--- config.mk ---
export PLATFORM = ihp-sg13g2
export DESIGN_NAME = apb4_mem_bridge
export DESIGN_NICKNAME = d
export VERILOG_FILES = /design/src/rtl/apb4_mem_bridge.sv
export SDC_FILE = /design/constraint.sdc
export NUM_CORES = 1
export LEC_CHECK = 0
export ABC_AREA = 0
export BUFFER_PORTS_ARGS = -buffer_cell sg13g2_buf_2
export CAP_MARGIN = 15
export CORE_UTILIZATION = 48
export DETAILED_ROUTE_END_ITERATION = 10
export HOLD_SLACK_MARGIN = 0.06
export PLACE_DENSITY = 0.78
export SYNTH_ARGS = -nofsm -noshare
export SYNTH_HDL_FRONTEND = slang
export SYNTH_SLANG_ARGS = --single-unit
export TNS_END_PERCENT = 20
--- constraint.sdc ---
create_clock -name PCLK -period 1.3 [get_ports PCLK]
set_clock_uncertainty 0.05 [all_clocks]
set_input_delay 0.13 -clock PCLK [delete_from_list [all_inputs] [get_ports PCLK]]
set_output_delay 0.13 -clock PCLK [all_outputs]
set_load 0.05 [all_outputs]
--- src/rtl/apb4_mem_bridge.sv ---
// ---------------------------------------------------------------------------
// apb4_mem_bridge
//
// APB4 completer that turns each APB transfer into a one-cycle read or write
// request pulse on a simple multi-channel memory interface. It waits for the
// selected channel to report completion or an error, and then returns a
// registered PREADY/PSLVERR/PRDATA.
//
// Ports
//   PCLK, PRESETn         clock (rising edge) and async active-low reset
//   PADDR, PSELx          APB address and per-channel select
//   PENABLE, PWRITE       APB access phase and direction
//   PWDATA, PSTRB, PPROT  APB write data, byte strobes and protection
//   PREADY, PSLVERR       registered transfer done / error
//   PRDATA                registered read data
//   read, write           one-cycle request pulses, one bit per channel
//   address, write_data   captured address and write data
//   write_strb, prot      captured strobes (zero for reads) and PPROT
//   read_data             memory read data, valid with access_complete
//   access_complete       per-channel completion
//   invalid_access        per-channel access error
//   invalid_address       per-channel address error
//   timeout_event         one-cycle pulse when a wait timeout fires
// ---------------------------------------------------------------------------
module apb4_mem_bridge #(
    parameter int DATA_WIDTH = 32,
    parameter int ADDR_WIDTH = 32,
    parameter int PSEL_WIDTH = 1,
    parameter int TIMEOUT    = 16
) (
    input  logic                      PCLK,
    input  logic                      PRESETn,
    input  logic [ADDR_WIDTH-1:0]     PADDR,
    input  logic [PSEL_WIDTH-1:0]     PSELx,
    input  logic                      PENABLE,
    input  logic                      PWRITE,
    input  logic [DATA_WIDTH-1:0]     PWDATA,
    input  logic [DATA_WIDTH/8-1:0]   PSTRB,
    input  logic [2:0]                PPROT,
    output logic                      PREADY,
    output logic                      PSLVERR,
    output logic [DATA_WIDTH-1:0]     PRDATA,
    output logic [PSEL_WIDTH-1:0]     read,
    output logic [PSEL_WIDTH-1:0]     write,
    output logic [ADDR_WIDTH-1:0]     address,
    output logic [DATA_WIDTH-1:0]     write_data,
    output logic [DATA_WIDTH/8-1:0]   write_strb,
    output logic [2:0]                prot,
    input  logic [DATA_WIDTH-1:0]     read_data,
    input  logic [PSEL_WIDTH-1:0]     access_complete,
    input  logic [PSEL_WIDTH-1:0]     invalid_access,
    input  logic [PSEL_WIDTH-1:0]     invalid_address,
    output logic                      timeout_event
);

    localparam int STRB_W = DATA_WIDTH / 8;
    // Counter only has to hold 0 .. TIMEOUT-1.
    localparam int CNT_W = (TIMEOUT > 1) ? $clog2(TIMEOUT) : 1;
    localparam logic [CNT_W-1:0] TO_LAST = (TIMEOUT > 0) ? CNT_W'(TIMEOUT - 1) : '0;
    localparam logic TO_EN = (TIMEOUT > 0);
    localparam logic [PSEL_WIDTH-1:0] ONE_SEL = PSEL_WIDTH'(1);

    typedef enum logic [1:0] {
        ST_IDLE = 2'd0,
        ST_REQ  = 2'd1,
        ST_WAIT = 2'd2,
        ST_DONE = 2'd3
    } state_t;

    function automatic logic is_onehot(input logic [PSEL_WIDTH-1:0] v);
        return (v != '0) && ((v & (v - ONE_SEL)) == '0);
    endfunction

    state_t                  state_r;
    logic [PSEL_WIDTH-1:0]   sel_r;
    logic                    pwrite_r;
    logic [CNT_W-1:0]        wait_cnt_r;
    logic                    pready_r;
    logic                    pslverr_r;
    logic [DATA_WIDTH-1:0]   prdata_r;
    logic [PSEL_WIDTH-1:0]   read_r;
    logic [PSEL_WIDTH-1:0]   write_r;
    logic [ADDR_WIDTH-1:0]   address_r;
    logic [DATA_WIDTH-1:0]   write_data_r;
    logic [STRB_W-1:0]       write_strb_r;
    logic [2:0]              prot_r;
    logic                    timeout_event_r;

    logic setup_s;
    logic sel_live_s;
    logic cmp_hit_s;
    logic err_hit_s;
    logic timeout_hit_s;

    // Setup detection and flag sampling restricted to the captured channel.
    always_comb begin
        setup_s       = (|PSELx) && !PENABLE;
        sel_live_s    = |PSELx;
        cmp_hit_s     = |(access_complete & sel_r);
        err_hit_s     = |((invalid_access | invalid_address) & sel_r);
        timeout_hit_s = TO_EN && (wait_cnt_r == TO_LAST);
    end

    // Transfer FSM with all bus-facing outputs registered.
    always_ff @(posedge PCLK or negedge PRESETn) begin
        if (!PRESETn) begin
            state_r         <= ST_IDLE;
            sel_r           <= '0;
            pwrite_r        <= 1'b0;
            wait_cnt_r      <= '0;
            pready_r        <= 1'b0;
            pslverr_r       <= 1'b0;
            prdata_r        <= '0;
            read_r          <= '0;
            write_r         <= '0;
            address_r       <= '0;
            write_data_r    <= '0;
            write_strb_r    <= '0;
            prot_r          <= 3'b000;
            timeout_event_r <= 1'b0;
        end else begin
            // Pulse outputs default low; each is raised for exactly one cycle.
            read_r          <= '0;
            write_r         <= '0;
            pready_r        <= 1'b0;
            pslverr_r       <= 1'b0;
            timeout_event_r <= 1'b0;
            case (state_r)
                ST_IDLE: begin
                    if (setup_s) begin
                        address_r    <= PADDR;
                        write_data_r <= PWDATA;
                        write_strb_r <= PWRITE ? PSTRB : '0;
                        prot_r       <= PPROT;
                        sel_r        <= PSELx;
                        pwrite_r     <= PWRITE;
                        wait_cnt_r   <= '0;
                        if (is_onehot(PSELx)) begin
                            state_r <= ST_REQ;
                            if (PWRITE) begin
                                write_r <= PSELx;
                            end else begin
                                read_r <= PSELx;
                            end
                        end else begin
                            // Ambiguous select: never touch memory, fail at once.
                            state_r   <= ST_DONE;
                            pready_r  <= 1'b1;
                            pslverr_r <= 1'b1;
                            if (!PWRITE) begin
                                prdata_r <= '0;
                            end
                        end
                    end else begin
                        state_r <= ST_IDLE;
                    end
                end
                ST_REQ, ST_WAIT: begin
                    if (!sel_live_s) begin
                        // Requester abandoned the transfer: no PREADY.
                        state_r <= ST_IDLE;
                    end else if (err_hit_s) begin
                        // Error takes priority over a simultaneous completion.
                        state_r   <= ST_DONE;
                        pready_r  <= 1'b1;
                        pslverr_r <= 1'b1;
                        if (!pwrite_r) begin
                            prdata_r <= '0;
                        end
                    end else if (cmp_hit_s) begin
                        state_r  <= ST_DONE;
                        pready_r <= 1'b1;
                        if (!pwrite_r) begin
                            prdata_r <= read_data;
                        end
                    end else if ((state_r == ST_WAIT) && timeout_hit_s) begin
                        state_r         <= ST_DONE;
                        pready_r        <= 1'b1;
                        pslverr_r       <= 1'b1;
                        timeout_event_r <= 1'b1;
                        if (!pwrite_r) begin
                            prdata_r <= '0;
                        end
                    end else begin
                        state_r <= ST_WAIT;
                        if (state_r == ST_REQ) begin
                            wait_cnt_r <= '0;
                        end else begin
                            wait_cnt_r <= wait_cnt_r + CNT_W'(1);
                        end
                    end
                end
                ST_DONE: begin
                    state_r <= ST_IDLE;
                end
                default: begin
                    state_r <= ST_IDLE;
                end
            endcase
        end
    end

    assign PREADY        = pready_r;
    assign PSLVERR       = pslverr_r;
    assign PRDATA        = prdata_r;
    assign read          = read_r;
    assign write         = write_r;
    assign address       = address_r;
    assign write_data    = write_data_r;
    assign write_strb    = write_strb_r;
    assign prot          = prot_r;
    assign timeout_event = timeout_event_r;

endmodule

==> results.md, run 1 <==
* Run status: finished, violations left
* Failing checks: max-fanout violations
* Number of antenna repair diodes at 0
* Dominant synthesized flop cell: sg13g2_dfrbpq_1
* Maximum frequency from static timing analysis at 0.824 GHz
* Total of fill cells in the finished design at 585
* Crit path largest cell delay at 0.24 ns
* Via count of the first global-routing pass at 4691
* Post-synthesis instance area at 0.00845 mm^2
* DRC violations left at 0
* H-tree levels at 5
* Max-capacitance violation count at 0
* Proportion of synthesized chip area in sequential cells at 67.2%
* Number of buffers between clock root and the deepest sink at 3
* GPL Wtd Cong at 0.576
* Total power at 16.8 mW
* Metal2 capacity usage during global routing at 32.4%
* Routed wire length on Metal3 at 10700 um
* Final count of hold timing violations at 0
* Count of nets left with antenna violations after detail routing at 0
* IO Pins at 219
* Top-count cell post-synth: sg13g2_dfrbpq_1
* Most common cell type on the critical path: sg13g2_buf_2
* Worst supply voltage drop on vdd at 12600 uV
* Final clock period utilization by the worst path at 93.4%
* Cell accounting for the most synthesized area: sg13g2_dfrbpq_1
* Largest fanout of any net on the critical path at 8
* Global-route wire length before repair at 37800 um
* Clock root buffer: sg13g2_buf_4
* Setup slack of the worst register-to-register path at 0.09 ns
* Clock tree from TritonCTS: done
* Switching Fraction at 34.6%
* Element type at the critical path end: flop
* Final #Nets at 899
* Final Hold Slack at 0.196 ns
* Metal4 demand-to-capacity share in global routing at 0.405%
* Most used routing layer in global routing: Metal2
* Die Span X at 168 um
* Clock-pin transition on the worst setup and hold timing paths at 0.04 ns
* Number of max-fanout violations in the final report at 1
* Critical setup path kind: flop to flop
* Net switching power at 5.83 mW
* Via count normalized by instance count at 5.63
* Number of vias after detailed routing at 4493
* Endpoint of the worst register-to-register path: PRDATA[9]
* Crit path buf inv count at 2
* Total length of routed Metal4 wires at 762 um
* Commonest cells post-synth: 116 x sg13g2_dfrbpq_1, 68 x sg13g2_mux2_1, 42 x sg13g2_o21ai_1, 37 x sg13g2_inv_1, 33 x sg13g2_nand3_1
* Cells traversed along the worst timing path: nor2b_2 -> nand4_1 -> a21oi_2 -> buf_2 -> buf_2 -> o21ai_1
* Starting density of the core at 49.8%
* First-pass iteration count of the detailed router at 4
* Total number of cells along the worst setup path at 6
* Mean routed wirelength per cell at 32.0 um
* Post-detailed-routing wire length at 25600 um
* Tapcell count at 0
* Remaining max-slew budget at the tightest pin at 90.6%
* Cell types with the largest area share after synthesis: sg13g2_dfrbpq_1 67%, sg13g2_mux2_1 15%, sg13g2_o21ai_1 4.5%, sg13g2_nand3_1 3.5%, sg13g2_inv_1 2.4%
* Clock tree sinks at 116
* Share of the synthesized area in the top cell type at 67.2%
* Number of endpoints failing setup at the final stage at 0
* Power density relative to cell area at 1240 mW/mm^2
* Standard-cell rows at 34
* Area growth syn-to-layout at 60.2%
* Worst Max-Slew Pin Slew at 0.237 ns
* Worst Path Required at 1.55 ns
* Remaining global-route overflow at 0
* Clock buffer count from CTS at 49
* Total leakage power at 361 nW
* Synthesized instance count at 362
* Critical path data arrival time at 1.46 ns
* Clock latency on the worst-skew pair at 0.42 ns
* Launch point of the worst reg-to-reg path: state_r[1]
* Largest net degree at the start of global routing at 17
* Antenna violations before repair at 0
* Hold WC Path Type: primary input to flop
* Clock period minus final worst setup slack at 1.21 ns
* Slowest stage cell on the critical path: sg13g2_dfrbpq_1
* Die extent in y at 168 um
* Beginning of the critical path: state_r[1]
* Pins over their slew limit at 0
* Category of cells accounting for the largest share of critical-path delay: simple AND/OR/NAND/NOR gates
* Number of DRC markers after the initial detailed-route iteration at 227
* Relative contribution of sequential cells to total power at 46.1%
* Critical path capture point: PRDATA[9]
* Total internal power at 11.0 mW
* Number of distinct standard cells referenced by the synthesized netlist at 25
* Share of cells above drive strength 1 at 36.3%
* RSZ-0062 raised after global routing: no
* Number of buffers inserted to repair setup after CTS at 0
* Metal2 layer wirelength in the final routing at 14100 um
* GRT Overall Usage at 12.2%
* Final setup slack of the worst path at 0.0861 ns
* Total number of yosys warnings at 1
* Share of power burned in the clock network at 17.9%
* Startpoint kind of the worst setup timing path: flop
* Number of port buffers at 218
* Metal3 track utilization from global routing at 17.7%
* Comb pwr share at 36.0%
* Setup TNS at 0 ns
* Worst Setup Slack post-DPL at 0.00000411 ns
* Total die area at 0.0281 mm^2
* Core region area at 0.0170 mm^2
* Synthesized area per cell at 23.3 um^2
* Syn nets at 473
* Depth of the worst register-to-register path at 6
* Detail Placement HPWL at 16400 um
* Final core utilization at 79.8%
* Synth Register Bits at 116
## repair_timing
item	CTS	global route
hold buffers	112	0
gates resized for setup	1	6
endpoints found under the hold margin	123	0
setup endpoints to repair	1	38
pin swaps	0	2
## how the worst min path moves through the flow
stage,endpoint,depth (start not counted),startpoint
after floorplan,read,1,PWRITE
after global routing,PRDATA[31],4,read_data[31]
after detailed placement,write_strb[1],2,write_strb[1]
after CTS,read,3,PWRITE
final,read,3,PWRITE
after global placement,write_strb[2],2,write_strb[2]
## layout make-up
| type | instances | area (um^2) | area share (%) |
|---|---|---|---|
| sequential | 116 | 5680 | 42.0 |
| timing repair buffer | 394 | 4350 | 32.1 |
| multi-input combinational | 190 | 2380 | 17.6 |
| clock buffer | 49 | 856 | 6.33 |
| inverter | 37 | 201 | 1.49 |
| clock inverter | 12 | 65.3 | 0.483 |
## power groups by stage
stage / clock (mW) / combinational (mW) / sequential, mW
after floorplan: 0 / 1.32 / 10.2
after global placement: 0 / 5.59 / 7.69
after global routing: 3.21 / 6.31 / 7.86
final: 3.01 / 6.06 / 7.76
after detailed placement: 0 / 5.69 / 7.72
after CTS: 2.97 / 5.94 / 7.69
## worst register-to-register path, stage by stage (launching register included)
cell and delay [ns]:
sg13g2_dfrbpq_1 0.24, sg13g2_nor2b_2 0.15, sg13g2_nand4_1 0.18, sg13g2_a21oi_2 0.11
sg13g2_buf_2 0.14, sg13g2_buf_2 0.15, sg13g2_o21ai_1 0.08
## routing by layer
layer | share of wire, % | vias to the layer above
Metal5 | 0 | -
Metal4 | 3.0 | 0
Metal3 | 42 | 115
Metal2 | 55 | 2182
Metal1 | - | 2196
## cell usage in the layout (no fill, tap or decap)
cell | Yosys | layout
sg13g2_buf_2 | 1 | 233
sg13g2_dfrbpq_1 | 116 | 115
sg13g2_dlygate4sd3_1 | 0 | 112
sg13g2_mux2_1 | 68 | 68
sg13g2_inv_1 | 37 | 49
sg13g2_buf_1 | 15 | 46
sg13g2_o21ai_1 | 42 | 42
sg13g2_nand3_1 | 33 | 33
sg13g2_buf_4 | 0 | 33
sg13g2_buf_8 | 3 | 19
sg13g2_nand2_1 | 13 | 12
sg13g2_nand3b_1 | 5 | 5
sg13g2_a21o_1 | 4 | 4
sg13g2_and2_1 | 3 | 3
sg13g2_a21oi_1 | 3 | 3
sg13g2_nor2_1 | 3 | 3
sg13g2_nand2b_1 | 3 | 3
sg13g2_nor2b_1 | 2 | 2
sg13g2_nor3_1 | 2 | 2
sg13g2_xor2_1 | 1 | 1
sg13g2_nor2b_2 | 1 | 1
sg13g2_nand4_1 | 1 | 1
sg13g2_or3_1 | 1 | 1
sg13g2_nand2_2 | 0 | 1
sg13g2_and3_1 | 2 | 1
sg13g2_a21oi_2 | 1 | 1
sg13g2_and3_2 | 0 | 1
sg13g2_a221oi_1 | 1 | 1
sg13g2_a22oi_1 | 1 | 1
sg13g2_dfrbpq_2 | 0 | 1
## sequential cells by signal, summed over array words and instances (netlist names)
name           cells
PRDATA            32
PREADY             1
PSLVERR            1
address           32
prot               3
pwrite_r           1
read               1
sel_r              1
state_r            2
timeout_event      1
wait_cnt_r         4
write              1
write_data        32
write_strb         4
## kinds of logic after synthesis
family,count (synthesis),share of synthesized area [%]
compound gates,52,5.90
xor+xnor,1,0.172
buf+inv,56,4.62
flops,116,67.2
mux,68,14.6
simple gates,69,7.47
## per-stage QoR
| stage | cell area [um^2] | cells |
|---|---|---|
| after floorplan | 8450 | 362 |
| after global placement | 10800 | 624 |
| after detailed placement | 10800 | 625 |
| after CTS | 13500 | 798 |
| after global routing | 13500 | 798 |
| final | 13500 | 798 |
(Power assumes the default switching activity.)
==> run 2: changes to the inputs <==
--- a/config.mk
+++ b/config.mk
@@ -8,10 +8,11 @@
 export ABC_AREA = 0
 export BUFFER_PORTS_ARGS = -buffer_cell sg13g2_buf_2
 export CAP_MARGIN = 15
-export CORE_UTILIZATION = 48
+export CORE_UTILIZATION = 49
+export CTS_BUF_LIST = sg13g2_buf_2
 export DETAILED_ROUTE_END_ITERATION = 10
 export HOLD_SLACK_MARGIN = 0.06
-export PLACE_DENSITY = 0.78
+export PLACE_DENSITY = 0.8
 export SYNTH_ARGS = -nofsm -noshare
 export SYNTH_HDL_FRONTEND = slang
 export SYNTH_SLANG_ARGS = --single-unit
==> run 2 against run 1 <==
  * The flow still finishes with violations (max-fanout violations)
  * Critical endpoint is now PRDATA[21]
  * Critical path depth fell by 1
  * Clock-buffer cell count unchanged
  * Worst setup slack worse by 0.017 ns
  * Core utilization shrank 2.2 points
  * Highest routed layer unchanged
==> results.md, run 2 (same netlist as run 1, synthesis figures left out) <==
* Via count of the first global-routing pass at 4689
* Net switching power at 5.64 mW
* Clock latency on the worst-skew pair at 0.38 ns
* Post-detailed-routing wire length at 25500 um
* Placed Cells incl. Taps at 616
* Core region area at 0.0168 mm^2
* Critical path data arrival time at 1.41 ns
* First-pass iteration count of the detailed router at 4
* Crit path buf inv count at 1
* Number of endpoints failing setup at the final stage at 0
* Worst Path Required at 1.48 ns
* Largest fanout of any net on the critical path at 8
* Share of power burned in the clock network at 11.4%
* Detail Placement HPWL at 15800 um
* Slowest stage cell on the critical path: sg13g2_dfrbpq_1
* Comb pwr share at 38.9%
* Final #Nets at 893
* Clock-pin transition on the worst setup and hold timing paths at 0.06 ns
* Number of buffers between clock root and the deepest sink at 3
* Maximum frequency from static timing analysis at 0.813 GHz
* Switching Fraction at 36.3%
* Final count of hold timing violations at 0
* Standard-cell rows at 34
* Crit path largest cell delay at 0.25 ns
* Power density relative to cell area at 1190 mW/mm^2
* Clock root buffer: sg13g2_buf_2
* Relative contribution of sequential cells to total power at 49.7%
* GPL Wtd Cong at 0.598
* Worst Max-Slew Pin Slew at 0.251 ns
* Number of max-fanout violations in the final report at 1
* Worst Setup Slack post-DPL at 0.0819 ns
* Share of cells above drive strength 1 at 35.9%
* Number of port buffers at 218
* Remaining max-slew budget at the tightest pin at 90.0%
* Largest net degree at the start of global routing at 17
* Total number of cells along the worst setup path at 5
* Category of cells accounting for the largest share of critical-path delay: simple AND/OR/NAND/NOR gates
* Final standard cell count with taps included and fillers excluded at 792
* Setup TNS at 0 ns
* Element type at the critical path end: flop
* Final non-filler cell area at 0.0131 mm^2
* Failing checks: max-fanout violations
* H-tree levels at 5
* Cell depth of the worst hold path at 4
* Global-route wire length before repair at 37800 um
* Via count normalized by instance count at 5.67
* Hold WC Path Type: primary input to flop
* Most frequent standard cell in the layout excluding fill and tap cells: sg13g2_buf_2
* DRC violations left at 0
* Run status: finished, violations left
* Placed Instance Area at 0.0107 mm^2
* Starting density of the core at 50.2%
* Die Span X at 166 um
* IO Pins at 219
* Clock period minus final worst setup slack at 1.23 ns
* Mean routed wirelength per cell at 32.2 um
* Tapcell count at 0
* Count of nets left with antenna violations after detail routing at 0
* Number of DRC markers after the initial detailed-route iteration at 282
* Number of antenna repair diodes at 0
* Total leakage power at 367 nW
* Max-capacitance violation count at 0
* Total die area at 0.0277 mm^2
* Final clock period utilization by the worst path at 94.7%
* Die extent in y at 166 um
* Leading cell types in the layout, fill and taps excluded: 277 x sg13g2_buf_2, 116 x sg13g2_dfrbpq_1, 114 x sg13g2_dlygate4sd3_1
* Clock buffer count from CTS at 49
* Depth of the worst register-to-register path at 5
* Antenna violations before repair at 0
* Remaining global-route overflow at 0
* GRT Overall Usage at 12.3%
* Number of vias after detailed routing at 4493
* Startpoint kind of the worst setup timing path: flop
* Clock tree sinks at 116
* Final setup slack of the worst path at 0.0693 ns
* Worst supply voltage drop on vdd at 17900 uV
* Area growth syn-to-layout at 54.7%
* Critical setup path kind: flop to flop
* Pins over their slew limit at 0
* Total internal power at 9.87 mW
* Cells traversed along the worst timing path: xor2_1 -> and3_2 -> buf_2 -> nand3_1 -> o21ai_1
* Clock tree from TritonCTS: done
[run 2: cell types whose count changed in the layout (fill, tap and decap cells not counted), sizes merged]
cell         delta
buf             -8
dlygate4sd3     +2
[run 2: area by class of cell]
| cell class | instances | area, um^2 |
|---|---|---|
| flip-flops and latches | 116 | 5680 |
| clock buffers | 49 | 445 |
| fillers | 611 | 3770 |
| multi-input cells | 190 | 2390 |
| inverters | 37 | 201 |
| clock inverters | 12 | 65.3 |
| repair buffers | 388 | 4290 |
[run 2: worst paths after layout]
path,start,endpoint,slack [ns]
worst min register to register,write_strb[3],write_strb[3],0.24
max in group asynchronous,PRESETn,PRDATA[17],0.35
worst min-delay path,read_data[3],PRDATA[3],0.22
worst max-delay path,state_r[0],PRDATA[21],0.07
worst max register to register,state_r[0],PRDATA[21],0.07
min in group asynchronous,PRESETn,write_data[16],0.42
[run 2: routing by layer]
metal | track usage, % | routed length [um] | vias up | part of all wire, %
Metal3 | 17.4 | 10400 | 154 | 41
Metal1 | - | - | 2178 | -
Metal2 | 33.1 | 14100 | 2161 | 55
Metal4 | 0.606 | 1040 | 0 | 4.1
Metal5 | 0 | 0 | - | 0
[run 2: power by group through the flow]
stage / combinational [mW] / sequential [mW] / clock [mW]
2_1_floorplan: 1.32 / 10.2 / 0
3_3_place_gp: 5.60 / 7.63 / 0
3_5_place_dp: 5.66 / 7.69 / 0
4_1_cts: 5.89 / 7.64 / 1.71
5_1_grt: 6.27 / 7.81 / 1.95
6_report: 6.03 / 7.71 / 1.77
[run 2: worst reg2reg max path, stage delays in order, from the launching register on]
cell	delay, ns
sg13g2_dfrbpq_1	0.25
sg13g2_xor2_1	0.18
sg13g2_and3_2	0.24
sg13g2_buf_2	0.14
sg13g2_nand3_1	0.12
sg13g2_o21ai_1	0.09
[run 2: through the flow]
| stage | power, mW | util [%] | hold slack, ns |
|---|---|---|---|
| final | 15.5 | 77.6 | 0.224 |
| after global routing | 16.0 | 77.6 | 0.173 |
| after CTS | 15.2 | 77.4 | 0.0669 |
| after detailed placement | 13.4 | 63.4 | 0.227 |
| after global placement | 13.2 | 63.4 | 0.225 |
| after floorplan | 11.5 | - | 0.136 |
[run 2: what timing repair did]
item,in CTS,in global routing
gates resized for setup,0,7
hold buffers,113,1
endpoints found under the hold margin,113,3
setup endpoints to repair,0,18
setup buffers,0,1
